==> config.mk <==
export PLATFORM = ihp-sg13g2
export DESIGN_NAME = inst_fetch_queue
export DESIGN_NICKNAME = d
export VERILOG_FILES = /design/src/rtl/inst_fetch_queue.sv
export SDC_FILE = /design/constraint.sdc
export NUM_CORES = 1
export LEC_CHECK = 0
export ABC_AREA = 1
export BUFFER_PORTS_ARGS = -buffer_cell sg13g2_buf_2
export CORE_UTILIZATION = 45
export CTS_CLUSTER_SIZE = 5
export DETAILED_ROUTE_END_ITERATION = 7
export PLACE_DENSITY = 0.69
export RECOVER_POWER = 25
export SYNTH_ARGS = -nofsm -noshare
export SYNTH_HDL_FRONTEND = slang
export SYNTH_SLANG_ARGS = --single-unit
==> constraint.sdc <==
create_clock -name clk -period 2.05 [get_ports clk]
set_input_delay 0.1025 -clock clk [delete_from_list [all_inputs] [get_ports clk]]
set_output_delay 0.1025 -clock clk [all_outputs]
set_load 0.01 [all_outputs]
==> src/rtl/inst_fetch_queue.sv <==
// inst_fetch_queue: instruction fetch front-end with a small prefetch FIFO.
//
// Owns the fetch PC and issues one word read per cycle to a synchronous
// instruction memory whenever the FIFO has guaranteed room for the reply.
// Returned words are queued together with their PC+4 and handed to decode
// through a valid/ready handshake. A redirect from the branch unit flushes
// the queue, discards any in-flight reply and restarts fetch at the target.
//
// Ports:
//   clk, rst          clock (rising edge), asynchronous active-high reset
//   imem_req          read strobe to instruction memory
//   imem_addr         word address of the read (fetch_pc[ADDR_W+1:2])
//   imem_rdata        read data, valid the cycle after imem_req
//   redirect          taken branch; flushes and restarts fetch
//   redirect_pc       branch target byte address (low two bits ignored)
//   out_valid         head entry available to decode
//   out_ready         decode accepts the head entry
//   out_inst          head instruction
//   out_pc_plus_4     PC+4 of the head instruction
//   occupancy         number of valid FIFO entries

module inst_fetch_queue #(
  parameter int unsigned DEPTH    = 4,
  parameter logic [31:0] RESET_PC = 32'h0000_0000,
  parameter int unsigned ADDR_W   = 6
) (
  input  logic                         clk,
  input  logic                         rst,
  output logic                         imem_req,
  output logic [ADDR_W-1:0]            imem_addr,
  input  logic [31:0]                  imem_rdata,
  input  logic                         redirect,
  input  logic [31:0]                  redirect_pc,
  output logic                         out_valid,
  input  logic                         out_ready,
  output logic [31:0]                  out_inst,
  output logic [31:0]                  out_pc_plus_4,
  output logic [$clog2(DEPTH+1)-1:0]   occupancy
);

  localparam int unsigned CNT_W = $clog2(DEPTH + 1);
  localparam int unsigned PTR_W = $clog2(DEPTH);
  // One extra bit so count + pending cannot wrap before the compare.
  localparam int unsigned CRD_W = CNT_W + 1;

  typedef struct packed {
    logic [31:0] inst;
    logic [31:0] pc_plus_4;
  } entry_t;

  logic [31:0]      fetch_pc;
  logic             pending;
  logic [31:0]      pending_pc;
  logic [PTR_W-1:0] wr_ptr;
  logic [PTR_W-1:0] rd_ptr;
  logic [CNT_W-1:0] count;
  entry_t           mem [DEPTH];

  logic             pop_c;
  logic             push_c;
  logic [CRD_W-1:0] credit_c;
  entry_t           head_c;

  // Handshake and credit check: a read is only issued when its reply is
  // guaranteed a slot, counting the reply already in flight.
  always_comb begin
    out_valid = (count != '0) & ~redirect;
    pop_c     = out_valid & out_ready;
    push_c    = pending & ~redirect;
    credit_c  = CRD_W'(count) + CRD_W'(pending) - CRD_W'(pop_c);
    imem_req  = ~rst & ~redirect & (credit_c < CRD_W'(DEPTH));
  end

  assign imem_addr = fetch_pc[ADDR_W+1:2];
  assign occupancy = count;

  // Head entry is presented continuously; meaningless while out_valid is low.
  assign head_c        = mem[rd_ptr];
  assign out_inst      = head_c.inst;
  assign out_pc_plus_4 = head_c.pc_plus_4;

  // Fetch PC, in-flight tracking and FIFO bookkeeping; redirect overrides all.
  always_ff @(posedge clk or posedge rst) begin
    if (rst) begin
      fetch_pc   <= RESET_PC;
      pending    <= 1'b0;
      pending_pc <= '0;
      wr_ptr     <= '0;
      rd_ptr     <= '0;
      count      <= '0;
    end else if (redirect) begin
      fetch_pc   <= {redirect_pc[31:2], 2'b00};
      pending    <= 1'b0;
      wr_ptr     <= '0;
      rd_ptr     <= '0;
      count      <= '0;
    end else begin
      if (imem_req) begin
        pending    <= 1'b1;
        pending_pc <= fetch_pc;
        fetch_pc   <= fetch_pc + 32'd4;
      end else begin
        pending    <= 1'b0;
      end
      if (push_c) begin
        wr_ptr <= wr_ptr + PTR_W'(1);
      end
      if (pop_c) begin
        rd_ptr <= rd_ptr + PTR_W'(1);
      end
      count <= count + CNT_W'(push_c) - CNT_W'(pop_c);
    end
  end

  // Entry storage needs no reset: count gates every read.
  always_ff @(posedge clk) begin
    if (push_c) begin
      mem[wr_ptr] <= '{inst: imem_rdata, pc_plus_4: pending_pc + 32'd4};
    end
  end

  // The credit rule must make an overflowing push impossible.
  a_no_overflow: assert property (@(posedge clk) disable iff (rst)
    push_c |-> ((count < CNT_W'(DEPTH)) || pop_c));

  // Lower target bits are word-alignment noise from the branch adder.
  logic unused_redirect_lsb;
  assign unused_redirect_lsb = ^redirect_pc[1:0];

endmodule

# == Word-level counts from Yosys, hierarchy flattened ==
# Memory sizes are Yosys's and may differ from the RTL's.
# Index checks and enable logic that the tools add are counted.
# word_totals
word_cells,39
ram_bits,256
output_inout_bits,75
regBits,72
mem_count,1
# op_classes
order_cmp,1
bitwise_logic,7
mux,11
n_addsub,8
n_reduce_logical,5
# memory_table
name,words,width,read_ports,rd_ports_with_merged_regs,write_ports,line_no,source
mem,4,64,1,0,1,57,entry_t mem [DEPTH];
# ops
operator,count
"32-bit by 3-bit adder with 32-bit output, second input constant",2
32-bit 2-to-1 mux,2
2-bit 2-to-1 mux,4
2-bit nonzero test,3
1-bit AND,5
"2-bit by 1-bit adder with 2-bit output, second input constant",2
3-bit by 1-bit adder with 4-bit output,1
"4-bit by 3-bit less-than comparator with 1-bit output, second input constant",1
1-bit 2-to-1 mux,4
4-bit by 1-bit subtractor with 4-bit output,1
3-bit by 1-bit adder with 3-bit output,1
3-bit 2-to-1 mux,1
3-bit nonzero test,1
3-bit by 1-bit subtractor with 3-bit output,1
1-bit NOT,2
2-bit AND reduction,1

# == Longest topological paths before layout ==
# Gate-level depths: netlist (run 1).
# logic_depth
ltp_word,8
depth_mapped,20
mapped_depth_nobuf,19

# == Worst setup path after synthesis (run 1) ==
# OpenSTA, ideal clock, no wires.
# synth_timing
path_kind,register to register
from,reg pending_pc[2]
to,mem mem[0][29] (netlist name)
stages_incl_launch_ff,20
t_arrival_ns,2.007
setup_ns,0.130
path_slack_ns,-0.087
required_ns,1.920
cell_sequence,dfrbpq_1 buf_8 nand2_2 nor2b_2 nand2_2 nor2_2 nand3_1 nor2_2 nand2_2 nor2_2 nand3_1 nor3_1 nand4_1 nor3_2 nand4_1 inv_1 nand3_1 xnor2_1 nand2_1 o21ai_1
# synth_between
elab_chain_cells,1
# synth_rtl
element,line_no,source
from (decl),53,logic [31:0] pending_pc;
from (signal assigned),100,pending_pc <= fetch_pc;
32-bit by 3-bit adder with 32-bit output,118,"mem[wr_ptr] <= '{inst: imem_rdata, pc_plus_4: pending_pc + 32'd4};"
to (decl),57,
# No other way between the ends.

# == Worst setup path after layout (run 1) ==
# layout_timing
from,reg pending_pc[2]
to,mem mem[2][31] (netlist name)
# The elaborated chain is that of the path after synthesis.

==> impl_summary.txt, run 1 <==
----------------------------------------------------
[Critical path]
  Cell class contributing the biggest share of worst-path delay ... simple AND/OR/NAND/NOR gates
  Setup slack of the worst register-to-register path ... -0.13 ns
  Worst R2R Path Depth ... 20
  Worst endpoint data arrival time ... 2.44 ns
  Number of buffer and inverter instances along the worst setup path ... 2
  Most common cell on crit path ... sg13g2_nand2_2
  Crit path capture type ... flop
  Setup CP Type ... flop to flop
  Critical path peak fanout ... 4
  Endpoint of the worst register-to-register path ... mem[2][31]
  Setup crit start ... pending_pc[2]
  Crit-path cells ... nand2_2, nor2b_2, nand2_2, nor2_2, nand3_1, nor2_2, nand2_2, nor2_2, nand3_1, nor3_2, nand4_1, buf_4, nor3_2, nand4_1, buf_2, nor3_2, nand3_1, nand2_2, nand2_1, nand2_1
  Critical Path Sink ... mem[2][31]
  Cell with the largest stage delay on the worst path ... sg13g2_dfrbpq_1
  Type of element launching the critical path ... flop
  Launch point of the worst reg-to-reg path ... pending_pc[2]
  WP depth ... 20
  Worst Path Required ... 2.31 ns
  CP peak stage delay ... 0.18 ns

[Clock network]
  TritonCTS clock tree ... built
  Cts bufs inserted ... 81
  Latest clock arrival within the worst-skew pair ... 0.39 ns
  Clock root buffer master ... sg13g2_buf_8
  Clock-pin slew reported for the worst setup and hold paths after clock tree synthesis ... 0.02 ns
  Deepest clock path buffer count ... 3
  Number of sinks driven by the clock tree ... 316
  H-tree levels ... 4

[Synthesis]
  Mux share of post-synthesis cell area ... 0.02908
  Dominant cell by count in the synthesized netlist ... sg13g2_a21oi_1
  Synth area leader ... sg13g2_dfrbpq_1
  Fraction of synthesized cell area in xor and xnor cells ... 0.01839
  Most numerous cell types in the synthesized netlist ... sg13g2_a21oi_1 (333), sg13g2_dfrbpq_1 (316), sg13g2_nand2_1 (245)
  Leading register cell type out of synthesis ... sg13g2_dfrbpq_1
  Post-synth design cell area ... 26830 µm²
  Sequential cell area fraction in the yosys report ... 0.5769
  Combinational family with the most area after synthesis ... compound AO/OA/AOI/OAI gates
  Register bit total from synthesis ... 316
  Count of distinct cell types in the synthesized netlist ... 30
  Mean instance size in the synthesized netlist ... 16.47 µm²
  Syn Inst Count ... 1629
  Fraction of the mapped netlist area in compound gates ... 0.1631
  Yosys warns ... 1
  Area fraction in and, or, nand and nor cells after synthesis ... 0.1572
  Proportion of netlist area held by the largest area contributor ... 0.5769
  Top area cells in the synthesized netlist ... sg13g2_dfrbpq_1 (58%), sg13g2_a21oi_1 (11%), sg13g2_nand2_1 (6.6%), sg13g2_nor2_1 (5.9%), sg13g2_a22oi_1 (3.2%)

[Global routing]
  Total global routing track utilization ... 0.09139
  Number of antenna violations at the first check in global routing ... 0
  Wire length of the first global-routing pass ... 85.74 mm
  Pin count of the biggest net entering global routing ... 17
  Global route overflow ... 0
  Via count of the first global-routing pass ... 13240

[Timing]
  Minimum period implied by the final worst setup slack ... 2.177 ns
  Worst Tran Pin Value ... 0.2677 ns
  Number of failing hold endpoints at the final stage ... 0
  Final setup violation count ... 47
  Number of max-fanout violations in the final report ... 1
  RSZ-0062 raised after global routing ... true
  Crit share post-route ... 1.062
  Final Worst Setup Slack ... -0.1270 ns
  Max frequency ... 459.3 MHz
  Max Clock Skew ... 0.008512 ns
  Max-slew violation total from the final report ... 0
  Total Neg Setup Slack ... -2.740 ns
  Worst slew slack as a fraction of its limit ... 0.8932

[Placement]
  Placed cells ... 2107
  Number of port buffers ... 138
  Weighted congestion at the end of routability-driven global placement ... 0.5217
  HPWL after detailed placement ... 39.49 mm

[Finish]
  Multi-input gate area ... 9999 µm²
  Fraction of final layout cells with drive strength greater than 1 ... 0.1269
  Area overhead of the layout relative to synthesis ... 33.80%
  Count of inserted antenna diode cells ... 0
  Number of fillers in the final layout ... 2994
  Storage element area ... 15490 µm²
  Final standard cell count with taps included and fillers excluded ... 2316
  Number of nets in the final layout ... 2384

[Die]
  Row count ... 64
  Core ar. ... 58990 µm²
  Number of top-level design ports ... 143
  Effective utilization at floorplan ... 0.4549
  Width of the chip ... 279.2 µm
  Number of tapcells ... 0
  Die H ... 279.2 µm
  Floorplan die area ... 77950 µm²

[Drt]
  Via count normalized by instance count ... 5.553
  Average routed wire per standard cell ... 23.38 µm
  DRC violation total after the first TritonRoute iteration ... 504
  ANT nets after route ... 0
  DR vias ... 12860
  Detailed-route wire length ... 54.15 mm
  Router iterations before antenna repair ... 5
  Residual DRC count ... 0

[Power]
  Power density over cell area ... 704.1 nW/µm²
  Leakage ... 1702 nW
  Max VDD drop ... 11.69 mV

[Status]
  Violations in the final reports ... max-fanout violations, negative setup slack
  Outcome ... finished with violations

[Worst hold path]
  Class of the tightest hold or removal check ... input pin to flop

[Job]
  Count of max-cap constraint violations ... 0

----------------------------------------------------
-- how the worst min path moves through the flow --
stage	startpoint	end	slack [ns]	cells past startpoint
6_report	rst	pending_pc[14]	0.13	5
5_1_grt	rst	pending_pc[14]	0.12	5
4_1_cts	rst	pending_pc[14]	0.03	5
3_5_place_dp	pending_pc[6]	pending_pc[6]	0.28	2
3_3_place_gp	pending_pc[6]	pending_pc[6]	0.28	2
2_1_floorplan	redirect_pc[2]	fetch_pc[2]	0.20	2
-- kinds of logic after synthesis --
logic type	Yosys count
AOI/OAI and AO/OA	466
xor gates and xnor gates	34
buffers and inverters	224
muxes	43
DFF	316
and+or+nand+nor	544
other	2
-- cell type report --
class,instances,area share
Timing Repair Buffer,475,0.1209
Sequential cell,316,0.4313
Clock buffer,82,0.1024
Multi-Input combinational cell,1087,0.2785
Inverter,105,0.01617
Tie cell,250,0.05053
Clock inverter,1,0.0001516
-- through the flow --
| stage | cell area, µm² | setup slack, ns | utilization | total power [mW] | hold WS, ns |
|---|---|---|---|---|---|
| 2_1_floorplan | 28630 | -0.08687 | - | 15.06 | 0.2019 |
| 3_3_place_gp | 30640 | -0.1408 | 0.5194 | 17.00 | 0.2799 |
| 3_5_place_dp | 30640 | -0.1728 | 0.5194 | 17.17 | 0.2824 |
| 4_1_cts | 35870 | -0.06960 | 0.6080 | 25.29 | 0.03101 |
| 5_1_grt | 35910 | -0.3243 | 0.6087 | 26.45 | 0.1160 |
| 6_report | 35910 | -0.1270 | 0.6087 | 25.28 | 0.1299 |
-- sequential cells by signal, indices dropped and copies added (netlist names) --
name        flops
mem           248
fetch_pc       30
pending_pc     30
occupancy       3
rd_ptr          2
wr_ptr          2
pending         1
-- metal layers --
metal	routed length (µm)	track usage	share of wire
Metal2	28540	0.2203	0.53
Metal5	0	0	0
Metal3	24470	0.1510	0.45
Metal4	1140	0.0004420	0.021
-- layout by cell type (no fill, tap or decap), types with 26 or more instances in the layout --
cell and n:
sg13g2_a21oi_1 324, sg13g2_a22oi_1 80, sg13g2_buf_1 259, sg13g2_buf_16 80
sg13g2_buf_2 148, sg13g2_dfrbpq_1 312, sg13g2_dlygate4sd3_1 63, sg13g2_inv_1 101
sg13g2_mux2_1 43, sg13g2_nand2_1 230, sg13g2_nand3_1 35, sg13g2_nor2_1 214
sg13g2_o21ai_1 51, sg13g2_tiehi 248, sg13g2_xnor2_1 26
-- power by group --
group	internal (mW)	total, mW	switching [mW]
Combinational	2.10	5.02	2.92
Clock	5.72	7.98	2.25
Sequential	11.4	12.3	0.880
-- worst min-delay path, delay by kind of cell --
kind | cells | cell delay [ns]
buffers and inverters | 2 | 0.18
AND/OR/NAND/NOR | 2 | 0.13
AO/OA/AOI/OAI | 1 | 0.06
-- repair_timing --
item,CTS,global route
setup buffers,66,25
endpoints found under the hold margin,158,1
gates resized for setup,11,40
hold buffers,62,1
gates cloned,0,0
setup endpoints to repair,41,75
pin swaps,8,25
No activity file was read; power rests on OpenSTA's default activity.
==> inputs of run 2 (changes only) <==
--- a/config.mk
+++ b/config.mk
@@ -10,6 +10,7 @@
 export CORE_UTILIZATION = 45
 export CTS_CLUSTER_SIZE = 5
 export DETAILED_ROUTE_END_ITERATION = 7
+export MAX_ROUTING_LAYER = Metal4
 export PLACE_DENSITY = 0.69
 export RECOVER_POWER = 25
 export SYNTH_ARGS = -nofsm -noshare
==> impl_summary.txt, run 2 (synthesized netlist as in run 1, its figures left out) <==
----------------------------------------------------
[Worst hold path]
  Class of the tightest hold or removal check ... input pin to flop
  Number of cells on the worst hold path ... 5 (unchanged)

[Timing]
  Max Clock Skew ... 0.009234 ns (+0.0007218 ns)
  Max frequency ... 462.7 MHz (+0.74%)
  Number of failing hold endpoints at the final stage ... 0 (unchanged)
  Number of max-fanout violations in the final report ... 1 (unchanged)
  Worst Tran Pin Value ... 0.2692 ns (+0.001476 ns)
  Max-slew violation total from the final report ... 0 (unchanged)
  Final Worst Setup Slack ... -0.1111 ns (+0.01596 ns)
  RSZ-0062 raised after global routing ... true
  Minimum period implied by the final worst setup slack ... 2.161 ns (-0.01596 ns)
  Worst slew slack as a fraction of its limit ... 0.8926 (about the same)
  Crit share post-route ... 1.054 (-0.007784)
  Final setup violation count ... 32 (-32%)

[Global routing]
  Total global routing track utilization ... 0.1262 (+0.03478)
  Global route overflow ... 0 (unchanged)
  Number of antenna violations at the first check in global routing ... 0 (unchanged)
  Wire length of the first global-routing pass ... 86.03 mm (+0.34%)
  Metal2 routing resource usage after global routing ... 0.2205 (+0.0002210)
  Most crowded layer after global routing ... Metal2
  Metal4 capacity usage during global routing ... 0.0005525 (+0.0001105)
  Via count of the first global-routing pass ... 13330 (+0.68%)
  Pin count of the biggest net entering global routing ... 17 (unchanged)
  Metal3 Use GR ... 0.1510 (about the same)

[Drt]
  DR vias ... 12840 (-0.19%)
  Residual DRC count ... 0 (unchanged)
  ANT nets after route ... 0 (unchanged)
  Detailed-route wire length ... 54.13 mm (about the same)
  Via count normalized by instance count ... 5.542 (-0.19%)
  Average routed wire per standard cell ... 23.37 µm (about the same)
  DRC violation total after the first TritonRoute iteration ... 526 (+4.4%)
  Router iterations before antenna repair ... 4 (-1)

[Die]
  Number of top-level design ports ... 143 (unchanged)
  Number of tapcells ... 0 (unchanged)
  Width of the chip ... 279.2 µm (unchanged)
  Floorplan die area ... 77950 µm² (unchanged)
  Effective utilization at floorplan ... 0.4549 (unchanged)
  Row count ... 64 (unchanged)
  Core ar. ... 58990 µm² (unchanged)
  Die H ... 279.2 µm (unchanged)

[Critical path]
  Worst Path Required ... 2.31 ns (about the same)
  Crit path capture type ... flop
  Critical path peak fanout ... 4 (unchanged)
  Worst R2R Path Depth ... 20 (unchanged)
  Setup CP Type ... flop to flop
  Worst endpoint data arrival time ... 2.42 ns (-0.02 ns)
  Type of element launching the critical path ... flop

[Clock network]
  Clock root buffer master ... sg13g2_buf_8
  Cts bufs inserted ... 81 (unchanged)
  TritonCTS clock tree ... built
  Latest clock arrival within the worst-skew pair ... 0.39 ns (about the same)
  H-tree levels ... 4 (unchanged)
  Deepest clock path buffer count ... 3 (unchanged)
  Number of sinks driven by the clock tree ... 316 (unchanged)
  Clock-pin slew reported for the worst setup and hold paths after clock tree synthesis ... 0.02 ns (about the same)

[Power]
  Leakage ... 1701 nW (about the same)
  Max VDD drop ... 11.67 mV (-0.15%)
  Power density over cell area ... 704.1 nW/µm² (about the same)
  Final Total Pwr ... 25.30 mW (about the same)

[Placement]
  HPWL after detailed placement ... 39.49 mm (unchanged)
  Weighted congestion at the end of routability-driven global placement ... 0.6502 (+25%)
  Cell Area, Placed ... 30640 µm² (unchanged)
  Placement-stage worst setup slack ... -0.1728 ns (unchanged)
  Number of port buffers ... 138 (unchanged)

[Finish]
  Number of flip-flops under the largest register name ... 248 (unchanged)
  Commonest non-fill, non-tap cells in the layout ... sg13g2_a21oi_1 (324), sg13g2_dfrbpq_1 (311), sg13g2_buf_1 (259)
  Final std cell area, no fill ... 35930 µm² (about the same)
  Count of inserted antenna diode cells ... 0 (unchanged)
  Reg with most FFs ... mem
  Fraction of final layout cells with drive strength greater than 1 ... 0.1278 (+0.0008636)
  Number of nets in the final layout ... 2384 (unchanged)
  Most common cell after layout, fill and taps aside ... sg13g2_a21oi_1
  Area overhead of the layout relative to synthesis ... 33.87% (about the same)
  Number of fillers in the final layout ... 2995 (+0.033%)
  Registers with the most flip-flops ... mem (248), fetch_pc (30), pending_pc (30)

[Job]
  Count of max-cap constraint violations ... 0 (unchanged)

[Status]
  Outcome ... finished with violations
  Violations in the final reports ... max-fanout violations, negative setup slack

----------------------------------------------------
## run 2: final timing paths
| check | slack (ns) | end | from |
|---|---|---|---|
| setup / recovery | -0.11 | mem[2][31] | pending_pc[2] |
| hold / removal | 0.08 | pending_pc[14] | rst |
| setup reg to reg | -0.11 | mem[2][31] | pending_pc[2] |
| hold reg to reg | 0.28 | pending_pc[6] | pending_pc[6] |
| max in group asynchronous | 1.57 | wr_ptr[0] | rst |
| min in group asynchronous | 0.12 | fetch_pc[28] | rst |
## run 2: cell type report
class                   instances  area, µm²  share of cell area
clock buffers                  82       3676              0.1023
inverters                     105      580.6             0.01616
flip-flops and latches        316      15490              0.4312
tie cells                     250       1814             0.05051
multi-input cells            1087      10000              0.2784
repair buffers                475       4356              0.1213
clock inverters                 1      5.443           0.0001515
## run 2: layer usage
layer	vias up	routed length, µm
Metal2	5769	28000
Metal5	-	0
Metal4	0	1534
Metal1	6832	-
Metal3	235	24590
## run 2: worst max-delay path: stages (launching register included)
cell             delay (ns)
sg13g2_dfrbpq_1        0.18
sg13g2_nand2_2         0.06
sg13g2_nor2b_2         0.06
sg13g2_nand2_2         0.07
sg13g2_nor2_2          0.08
sg13g2_nand3_1         0.13
sg13g2_nor2_2          0.10
sg13g2_nand2_2         0.07
sg13g2_nor2_2          0.06
sg13g2_nand3_1         0.16
sg13g2_nor3_2          0.10
sg13g2_nand4_1         0.13
sg13g2_buf_4           0.11
sg13g2_nor3_2          0.08
sg13g2_nand4_1         0.14
sg13g2_buf_2           0.12
sg13g2_nor3_2          0.09
sg13g2_nand3_1         0.10
sg13g2_nand2_2         0.08
sg13g2_nand2_1         0.07
sg13g2_nand2_1         0.05
## run 2: repair_timing
| item | CTS | global route |
|---|---|---|
| gates resized for setup | 11 | 42 |
| hold endpoints to repair | 158 | 1 |
| pin swaps | 8 | 25 |
| hold buffers | 62 | 1 |
| setup endpoints to repair | 41 | 75 |
| setup buffers | 66 | 25 |
## run 2: per-stage QoR
| stage | hold WS, ns | instances | setup TNS [ns] | utilization |
|---|---|---|---|---|
| 6_report | 0.08414 | 2316 | -1.877 | 0.6090 |
| 5_1_grt | 0.07279 | 2316 | -12.84 | 0.6090 |
| 4_1_cts | 0.03101 | 2318 | -0.9610 | 0.6080 |
| 3_5_place_dp | 0.2824 | 2107 | -3.747 | 0.5194 |
| 3_3_place_gp | 0.2799 | 2107 | -2.447 | 0.5194 |
| 2_1_floorplan | 0.2019 | 1877 | -0.8673 | - |
## run 2: power by group
| part | internal (mW) | switching, mW | total [mW] |
|---|---|---|---|
| logic | 2.11 | 2.93 | 5.04 |
| clock network | 5.72 | 2.26 | 7.98 |
| registers | 11.4 | 0.881 | 12.3 |
